<file path="config.mk">
export PLATFORM = ihp-sg13g2
export DESIGN_NAME = bit_serializer
export DESIGN_NICKNAME = d
export VERILOG_FILES = /design/src/rtl/bit_serializer.sv
export SDC_FILE = /design/constraint.sdc
export NUM_CORES = 1
export LEC_CHECK = 0
export ABC_AREA = 1
export BUFFER_PORTS_ARGS = -buffer_cell sg13g2_buf_2
export CELL_PAD_IN_SITES_DETAIL_PLACEMENT = 1
export CELL_PAD_IN_SITES_GLOBAL_PLACEMENT = 2
export CORE_UTILIZATION = 36
export DETAILED_ROUTE_END_ITERATION = 16
export GPL_ROUTABILITY_DRIVEN = 1
export PLACE_DENSITY = 0.9
export SLEW_MARGIN = 0
export SYNTH_ARGS = -nofsm -noshare
export SYNTH_HDL_FRONTEND = slang
export SYNTH_SLANG_ARGS = --single-unit
</file>
<file path="constraint.sdc">
create_clock -name clk -period 1.1 [get_ports clk]
set_input_delay 0.055 -clock clk [delete_from_list [all_inputs] [get_ports clk]]
set_output_delay 0.055 -clock clk [all_outputs]
set_load 0.05 [all_outputs]
</file>
<file path="src/rtl/bit_serializer.sv">
// Parallel-to-serial front end: takes WIDTH-bit words over valid/ready and
// emits one bit per clock, with a holding register for gapless streaming.
module bit_serializer #(
  parameter int WIDTH      = 8,
  parameter bit MSB_FIRST  = 1'b1,
  parameter bit IDLE_LEVEL = 1'b0
) (
  input  logic             clk,
  input  logic             reset,
  input  logic [WIDTH-1:0] din,
  input  logic             din_valid,
  output logic             din_ready,
  output logic             out,
  output logic             out_valid,
  output logic             out_last
);

  localparam int CW = $clog2(WIDTH);
  localparam logic [CW-1:0] LAST = CW'(WIDTH - 1);

  typedef enum logic {IDLE, SHIFT} state_t;

  state_t           state;
  logic [WIDTH-1:0] sreg;
  logic [WIDTH-1:0] hold;
  logic [CW-1:0]    cnt;
  logic             hold_full;
  logic             load;
  logic             accept;

  // A held word moves into the shifter when idle or on the last bit of the
  // current word, which is what lets consecutive words abut without a gap.
  assign load      = hold_full && (state == IDLE || cnt == LAST);
  assign din_ready = reset && (!hold_full || load);
  assign accept    = din_valid && din_ready;

  always_ff @(posedge clk) begin
    if (!reset) begin
      state     <= IDLE;
      cnt       <= '0;
      sreg      <= '0;
      hold_full <= 1'b0;
    end else begin
      if (accept) begin
        hold      <= din;
        hold_full <= 1'b1;
      end else if (load) begin
        hold_full <= 1'b0;
      end

      if (load) begin
        sreg  <= hold;
        cnt   <= '0;
        state <= SHIFT;
      end else if (state == SHIFT) begin
        if (MSB_FIRST)
          sreg <= {sreg[WIDTH-2:0], 1'b0};
        else
          sreg <= {1'b0, sreg[WIDTH-1:1]};
        if (cnt == LAST) begin
          state <= IDLE;
          cnt   <= '0;
        end else begin
          cnt <= cnt + 1'b1;
        end
      end
    end
  end

  assign out       = (state == SHIFT) ? (MSB_FIRST ? sreg[WIDTH-1] : sreg[0]) : IDLE_LEVEL;
  assign out_valid = (state == SHIFT);
  assign out_last  = (state == SHIFT) && (cnt == LAST);

endmodule

</file>
==> results of run 1 <==
flip-flops by register name, summed over array words and instances, names as in the netlist:
signal / cells
sreg: 8
cnt: 3
hold_full: 1
out_valid: 1
hold: 8
area by class of cell:
cell class / count / area, um^2 / share of cell area
clock buffer: 5 / 72.6 / 0.0310
clock inverter: 3 / 16.3 / 0.00697
inverter: 13 / 70.8 / 0.0302
multi-input combinational: 89 / 758 / 0.324
sequential: 21 / 1030 / 0.441
tie: 21 / 152 / 0.0650
timing repair buffer: 26 / 240 / 0.102
worst max-delay path: stages (launching register included):
cell and delay [ns]:
dfrbpq_2 0.20, nand3_1 0.10, nand3_1 0.07, buf_2 0.09
buf_4 0.09, and2_1 0.11, buf_8 0.10
kinds of logic (layout without fill, tap and decap cells):
family,after synthesis,count (layout),synth area share
DFF,21,21,0.540
other,1,21,0.00381
AOI/OAI and AO/OA,10,10,0.0476
buffers and inverters,18,47,0.0581
and+or+nand+nor,79,79,0.350
how the worst max path moves through the flow:
stage / slack (ns) / cells past startpoint / endpoint / start
5_1_grt: 0.003 / 6 / din_ready / cnt[0]$_SDFFE_PP0P_
4_1_cts: 0.02 / 6 / din_ready / cnt[0]$_SDFFE_PP0P_
2_1_floorplan: 0.02 / 2 / cnt[2]$_SDFFE_PP0P_ / out_valid$_SDFF_PN0_
3_5_place_dp: 0.06 / 6 / hold[2]$_DFFE_PP_ / cnt[0]$_SDFFE_PP0P_
6_report: 0.1 / 6 / din_ready / cnt[0]$_SDFFE_PP0P_
3_3_place_gp: 0.11 / 6 / hold[1]$_DFFE_PP_ / cnt[1]$_SDFFE_PP0P_
routing by layer:
layer	global-route usage	vias up	share of wire
Metal5	0	-	0
Metal4	0	0	0.0055
Metal3	0.0766	8	0.42
Metal2	0.128	387	0.57
Metal1	-	505	-
power by group:
part           switching, mW  total [mW]  internal (mW)
clock network          0.172       0.348          0.175
logic                 0.0860       0.156         0.0698
registers             0.0267        1.14           1.12
total                  0.285        1.65           1.36
timing repair:
| action | in CTS | in global routing |
|---|---|---|
| endpoints found under the setup margin | 1 | 5 |
| setup buffers | 1 | 1 |
| pin swaps | 0 | 1 |
| gates resized for setup | 5 | 4 |
cells in the final DEF (no fill, tap or decap), drive strengths merged:
cell | netlist | layout
a21oi | 10 | 10
and2 | 1 | 1
buf | 5 | 31
dfrbpq | 21 | 21
inv | 13 | 16
nand2 | 37 | 37
nand3 | 11 | 11
nand4 | 8 | 8
nor2 | 4 | 4
nor2b | 15 | 15
nor3 | 3 | 3
tiehi | 1 | 21
==> run summary, run 1 <==
Total Power: 1.65 mW
Fill cell count: 367
Worst hold path depth: 3
Reg2reg start: cnt[0]$_SDFFE_PP0P_
Synth Warn #: 1
Clock Path Buffers: 2
I/O pin cnt: 15
TritonCTS clock tree: done
Setup crit start kind: flop
Type of the worst setup path: flop to output port
Pin count of the biggest net entering global routing: 9
Critical path required time: 1.04 ns
Top area cells in the synthesized netlist: dfrbpq_1 (54%), nand2_1 (13%), nor2b_1 (7.1%), nand3_1 (5.2%), a21oi_1 (4.8%)
First-pass GRT wire length: 6.10 mm
RePlAce Congestion: 0.509
ANT cells: 0
Crit path max fanout: 6
Sequential area share after synthesis: 0.540
Synth Instances: 129
Layout cell share with drive strength beyond 1: 0.157
Number of buffers created by CTS: 5
Finished Layout Cells: 178
Final slew viol count: 0
First-pass DRT Iterations: 4
Cell variety after synth: 15
Post-Route WL: 3.45 mm
Non-Filler Cell Area, Final: 2340 um^2
Pins over their fanout limit: 0
Num Clock Sinks: 21
Top-area cell type share of the netlist area: 0.540
Via density per instance: 5.06
Count leader, synth: nand2_1
Worst VDD drop: 5360 uV
Worst-Margin Slew: 0.260 ns
Hold Path Sink: hold[6]$_DFFE_PP_
Status: complete, no violations
Max Fclk: 998 MHz
Critical Path AT: 0.95 ns
Clock latency on the worst-skew pair: 0.19 ns
Starting Density: 0.386
Slew margin rel.: 0.896
Dpl ws: 0.0577 ns
Die area: 11,600 um^2
Final Skew: 0.00438 ns
GRT Resource Usage Total: 0.0497
Clock Pin Slew Worst Setup and Hold Paths: 0.04 ns
HPWL Detailed: 2.84 mm
Pwr per Cell Area: 703 nW/um^2
Synth Flop Type: dfrbpq_1
Area delta synth->final: 23.0%
Core area: 4930 um^2
Cell row count: 18
Htree depth: 2
Max_cap viols: 0
Final min period: 1.00 ns
Synth Register Bits: 21
DR vias: 900
Placed instance count: 168
Drt first-iter violations: 32
Setup ws final: 0.0975 ns
Worst reg-to-reg path cell count: 6
Pleak: 151 nW
Flop2flop setup slack: 0.14 ns
Mapped cell area: 1910 um^2
Critical path capture point type: output port
Final Core Density: 0.475
Placed Area: 2210 um^2
RSZ-0062 raised after global routing: no
Hold WC Path Type: input pin to flop
Routed wl Metal4: 19 um
Final hold vios: 0
Total gr overflow: 0
Final TNS setup: 0 ns
# DRC: 0
Root Driver: buf_4
Wire length on Metal3: 1.47 mm
Hold path startpoint: din[6]
Antenna-violating nets left: 0
Synth area leader: dfrbpq_1
DR WL/cell: 19.4 um
Worst hold slack: 0.0384 ns
Post-layout nets: 188
Mean Syn Cell Area: 14.8 um^2
Vert. Die Dim: 108 um
Post-synth top cells: nand2_1 (35), dfrbpq_1 (21), nor2b_1 (15), inv_1 (13), nand3_1 (11)
Endpoints failing setup: 0
# hold bufs at CTS: 0
Reg2reg end: hold[3]$_DFFE_PP_
N_taps: 0
Initial antenna violation count: 0
Port-buffer cells: 14
DIE WIDTH: 108 um
Number of global-route vias before repair: 1,043
Metal2 wire length: 1.97 mm
Crit share post-route: 0.911
No activity file was read; power rests on OpenSTA's default activity.
==> run 2, diff against run 1 <==
PLACE_DENSITY = unset   (was 0.9)
PLACE_DENSITY_LB_ADDON = 0.1   (was unset)
TNS_END_PERCENT = 30   (was unset)
==> run 2 against run 1 <==
Net effect: clock skew shrank 0.0029 ns; clock power grew 2%; routed wire length rose by 0.17%; largest power group unchanged; die area stayed put; via count decreased by 4.7%; largest cell class unchanged; register-to-register slack about the same; global-route usage decreased by 0.24 points; first-iteration DRC count is 28% higher; sequential cell count stayed put; critical path depth down 1.
==> run summary, run 2 (synthesis results as in run 1) <==
Status: complete, no violations
Final min period: 0.993 ns (-0.00914 ns)
Worst-Margin Slew: 0.164 ns (-0.0961 ns)
Critical path capture point type: output port
Hold Path Sink: hold[7]$_DFFE_PP_
Layout cell share with drive strength beyond 1: 0.142 (-0.0153)
First-pass DRT Iterations: 3 (-1)
Cell row count: 18 (unchanged)
Vert. Die Dim: 108 um (unchanged)
Clock Pin Slew Worst Setup and Hold Paths: 0.04 ns (about the same)
Hold WC Path Type: input pin to flop
Flop2flop setup slack: 0.14 ns (about the same)
Pwr per Cell Area: 714 nW/um^2 (+1.6%)
First-pass GRT wire length: 5.88 mm (-3.7%)
Max Fclk: 1010 MHz (+0.92%)
# DRC: 0 (unchanged)
DR vias: 858 (-4.7%)
Worst reg-to-reg path cell count: 8 (+2)
Final hold vios: 0 (unchanged)
Worst Setup SP: cnt[0]$_SDFFE_PP0P_
Pleak: 153 nW (+0.97%)
I/O pin cnt: 15 (unchanged)
Most frequent cells in the layout: nand2_1 (35), tiehi (21), dfrbpq_1 (20)
Setup ws final: 0.107 ns (+0.00914 ns)
Num Clock Sinks: 21 (unchanged)
Area delta synth->final: 21.2%
Reg2reg start: cnt[0]$_SDFFE_PP0P_
Multi-input gate area: 758 um^2 (unchanged)
Fill cell count: 371 (+1.1%)
Drt first-iter violations: 41 (+28%)
Pins over their fanout limit: 0 (unchanged)
Via density per instance: 4.88 (-3.6%)
RSZ-0062 raised after global routing: no
Htree depth: 2 (unchanged)
Number of buffers created by CTS: 5 (unchanged)
Crit share post-route: 0.903 (-0.00831)
Die area: 11,600 um^2 (unchanged)
Clock Path Buffers: 2 (unchanged)
Critical Path AT: 0.94 ns (about the same)
# hold bufs at CTS: 0 (unchanged)
Commonest non-fill, non-tap cell in the layout: nand2_1
TritonCTS clock tree: done
Worst hold slack: 0.0451 ns (+0.00672 ns)
Number of global-route vias before repair: 991 (-5.0%)
Hold path startpoint: din[7]
Final Skew: 0.00148 ns (-0.00290 ns)
Type of the worst setup path: flop to output port
Top flop regs: hold x8, sreg x8, cnt x3
Post-layout nets: 186 (-1.1%)
Clock latency on the worst-skew pair: 0.19 ns (about the same)
Root Driver: buf_4
HPWL Detailed: 2.78 mm (-2.0%)
Slew margin rel.: 0.935 (+0.0383)
Reg2reg end: sreg[7]$_SDFFE_PN0P_
Final slew viol count: 0 (unchanged)
Critical path required time: 1.04 ns (about the same)
ANT cells: 0 (unchanged)
Worst hold path depth: 3 (unchanged)
Crit path max fanout: 8 (+2)
Worst VDD drop: 4940 uV (-7.8%)
Endpoints failing setup: 0 (unchanged)
RePlAce Congestion: 0.495 (-2.8%)
DR WL/cell: 19.7 um (+1.3%)
DIE WIDTH: 108 um (unchanged)
Reg area: 1030 um^2 (-0.35%)
Antenna-violating nets left: 0 (unchanged)
GRT Resource Usage Total: 0.0473 (-0.00239)
Core area: 4930 um^2 (unchanged)
Dpl ws: 0.114 ns (+0.0561 ns)
Port-buffer cells: 14 (unchanged)
Pin count of the biggest net entering global routing: 9 (unchanged)
N_taps: 0 (unchanged)
Starting Density: 0.386 (unchanged)
Total gr overflow: 0 (unchanged)
Initial antenna violation count: 0 (unchanged)
Max_cap viols: 0 (unchanged)
Post-Route WL: 3.46 mm (+0.17%)
Final TNS setup: 0 ns (unchanged)
Setup crit start kind: flop
## run 2: worst max-delay path, stage by stage (launching register included)
cell      delay, ns
dfrbpq_1       0.20
nand3_1        0.12
nand3_1        0.08
buf_2          0.12
and2_1         0.10
buf_4          0.12
## run 2: power by group
| part | total (mW) | internal, mW | switching, mW |
|---|---|---|---|
| combinational | 0.152 | 0.0669 | 0.0849 |
| sequential | 1.14 | 1.12 | 0.0269 |
| clock | 0.355 | 0.176 | 0.180 |
| total | 1.65 | 1.36 | 0.291 |
## run 2: worst max path at each step
stage / end / slack [ns] / depth (start not counted)
3_5_place_dp: hold[6]$_DFFE_PP_ / 0.11 / 6
5_1_grt: sreg[5]$_SDFFE_PN0P_ / 0.009 / 8
2_1_floorplan: cnt[2]$_SDFFE_PP0P_ / 0.02 / 2
3_3_place_gp: hold[7]$_DFFE_PP_ / 0.16 / 6
6_report: din_ready / 0.11 / 5
4_1_cts: din_ready / 0.01 / 4
## run 2: repair_timing
action	CTS	global route
pin swaps	0	1
setup endpoints to repair	1	8
gates resized for setup	0	4
setup buffers	1	0
## run 2: routing by layer
layer	vias to the layer above	global-route usage	wire, um
Metal5	-	0	0
Metal4	0	0	3
Metal3	2	0.0737	1470
Metal2	354	0.121	1990
Metal1	502	-	-
## run 2: per-stage QoR
stage	instance area [um^2]	utilization	cells	total power, mW
after global placement	2200	0.447	167	1.30
after detailed placement	2200	0.447	167	1.31
after CTS	2300	0.466	176	1.66
final	2310	0.468	176	1.65
after floorplan	2050	-	149	1.25
after global routing	2310	0.468	176	1.72
## run 2: area by class of cell
cell class,instances,area share
timing repair buffer,24,0.0903
clock inverter,3,0.00707
multi-input combinational,89,0.328
clock buffer,5,0.0314
tie,21,0.0660
inverter,13,0.0306
sequential,21,0.446
==> run 3, diff against run 2 <==
CTS_BUF_LIST = sg13g2_buf_16   (was unset)
==> run 3 against run 2 <==
Net effect: hold slack improved by 0.061 ns; power is 34% higher; routed wire length barely moved; combinational power hardly changed; largest power group unchanged.
==> run summary, run 3 (synthesis results as in run 1) <==
Crit path max fanout: 8 (unchanged)
Most Crowded Layer GR: Metal2
RePlAce Congestion: 0.495 (unchanged)
Final hold vios: 0 (unchanged)
Top flop regs: hold x8, sreg x8, cnt x3
Clock Pin Slew Worst Setup and Hold Paths: 0.02 ns (-0.02 ns)
Crit-path slowest cell: dfrbpq_1
Clock Path Buffers: 2 (unchanged)
GR Util Metal2: 0.121 (unchanged)
GRT Resource Usage Total: 0.0470 (-0.000276)
Htree depth: 2 (unchanged)
Cell row count: 18 (unchanged)
Via density per instance: 4.89 (+0.35%)
Antenna-violating nets left: 0 (unchanged)
Area delta synth->final: 29.0%
Worst-Margin Slew: 0.173 ns (+0.00915 ns)
Top delay family on crit path: simple AND/OR/NAND/NOR gates
Post-Route WL: 3.46 mm (about the same)
Placed Area: 2200 um^2 (unchanged)
Total Power: 2.21 mW (+34%)
Status: complete, no violations
TritonCTS clock tree: done
Worst reg-to-reg path cell count: 6 (-2)
Final min period: 1.00 ns (+0.0116 ns)
Non-Filler Cell Area, Final: 2460 um^2 (+6.4%)
N_taps: 0 (unchanged)
First-pass DRT Iterations: 4 (+1)
Final Skew: 0.00109 ns (-0.000391 ns)
Most frequent cells in the layout: nand2_1 (35), dfrbpq_1 (21), tiehi (21)
Port-buffer cells: 14 (unchanged)
DR vias: 861 (+0.35%)
Placed instance count: 167 (unchanged)
Num Clock Sinks: 21 (unchanged)
# DRC: 0 (unchanged)
Stages on worst setup path: 5 (unchanged)
Reg2reg start: cnt[0]$_SDFFE_PP0P_
Core area: 4930 um^2 (unchanged)
Layout cell share with drive strength beyond 1: 0.136 (-0.00568)
Initial antenna violation count: 0 (unchanged)
Vert. Die Dim: 108 um (unchanged)
Commonest non-fill, non-tap cell in the layout: nand2_1
Root Driver: buf_16
Pwr per Cell Area: 901 nW/um^2 (+26%)
Post-layout nets: 186 (unchanged)
Pins over their fanout limit: 0 (unchanged)
Crit share post-route: 0.914 (+0.0105)
CP max stage delay: 0.19 ns (about the same)
Flop2flop setup slack: 0.14 ns (about the same)
I/O pin cnt: 15 (unchanged)
Metal3 Usage GRT: 0.0727 (-0.000969)
DIE WIDTH: 108 um (unchanged)
Number of global-route vias before repair: 991 (unchanged)
Buf/Inv on CP: 2 (unchanged)
ANT cells: 0 (unchanged)
Worst path cell trace: nand3_1 > nand3_1 > buf_2 > and2_1 > buf_2
Clock latency on the worst-skew pair: 0.13 ns (-0.06 ns)
Slew margin rel.: 0.931 (-0.00365)
Drt first-iter violations: 55 (+34%)
Critical Path AT: 0.95 ns (about the same)
Type of the worst setup path: flop to output port
First-pass GRT wire length: 5.87 mm (-0.12%)
Worst Setup SP: cnt[0]$_SDFFE_PP0P_
# hold bufs at CTS: 0 (unchanged)
Pin count of the biggest net entering global routing: 9 (unchanged)
Die area: 11,600 um^2 (unchanged)
Starting Density: 0.386 (unchanged)
Finished Layout Cells: 176 (unchanged)
Max_cap viols: 0 (unchanged)
Hold WC Path Type: input pin to flop
Total gr overflow: 0 (unchanged)
CP endpoint: din_ready
Pleak: 149 nW (-2.2%)
Reg2reg end: hold[3]$_DFFE_PP_
Worst VDD drop: 5100 uV (+3.3%)
Number of buffers created by CTS: 5 (unchanged)
Critical path capture point type: output port
Final slew viol count: 0 (unchanged)
DR WL/cell: 19.7 um (about the same)
Endpoints failing setup: 0 (unchanged)
Critical path required time: 1.04 ns (about the same)
Setup crit start kind: flop
HPWL Detailed: 2.78 mm (unchanged)
Grt Metal4 use: 0 (unchanged)
Max Fclk: 995 MHz (-1.2%)
-- run 3: cell count changes in the layout (fill, tap and decap cells not counted) --
cell	change
buf_16	+5
buf_2	+1
buf_4	-6
dfrbpq_1	+1
dfrbpq_2	-1
-- run 3: worst min-delay path by stage --
| stage | start | to | slack, ns | cells after the start |
|---|---|---|---|---|
| after floorplan | din[0] | hold[0]$_DFFE_PP_ | 0.17 | 2 |
| after global placement | din[6] | hold[6]$_DFFE_PP_ | 0.24 | 3 |
| after detailed placement | din[7] | hold[7]$_DFFE_PP_ | 0.25 | 3 |
| after CTS | din[7] | hold[7]$_DFFE_PP_ | 0.10 | 3 |
| after global routing | din[4] | hold[4]$_DFFE_PP_ | 0.12 | 3 |
| final | din[7] | hold[7]$_DFFE_PP_ | 0.11 | 3 |
-- run 3: what timing repair did --
item,CTS,global route
setup buffers,0,1
gates resized for setup,0,2
endpoints found under the hold margin,0,0
endpoints found under the setup margin,0,6
-- run 3: layout make-up --
| class | count | area (um^2) |
|---|---|---|
| Clock buffer | 5 | 227 |
| Clock inverter | 3 | 16.3 |
| Fill cell | 356 | 2470 |
| Inverter | 13 | 70.8 |
| Multi-Input combinational cell | 89 | 758 |
| Sequential cell | 21 | 1030 |
| Tie cell | 21 | 152 |
| Timing Repair Buffer | 24 | 203 |
-- run 3: worst reg2reg max path, stage delays in order, from the launching register on --
cell	delay, ns
dfrbpq_1	0.19
nand3_1	0.16
nand3_1	0.10
nand3_1	0.11
buf_1	0.17
nand2_1	0.07
nand2_1	0.05
-- run 3: metal layers --
metal / vias to the layer above / routed length (um)
Metal5: - / 0
Metal1: 501 / -
Metal4: 0 / 22
Metal2: 355 / 1950
Metal3: 5 / 1490
-- run 3: per-stage QoR --
step                      hold WS, ns   TNS, ns  utilization  setup slack [ns]
final                           0.107         0        0.498            0.0950
after global routing            0.119  -0.00692        0.498          -0.00692
after CTS                       0.103         0        0.496            0.0428
after detailed placement        0.247         0        0.447             0.114
after global placement          0.236         0        0.447             0.158
after floorplan                 0.168         0            -            0.0229
-- run 3: power by group --
part | total, mW | switching [mW] | internal [mW]
sequential | 1.15 | 0.0266 | 1.12
clock | 0.917 | 0.247 | 0.669
combinational | 0.151 | 0.0846 | 0.0660
total | 2.21 | 0.358 | 1.86
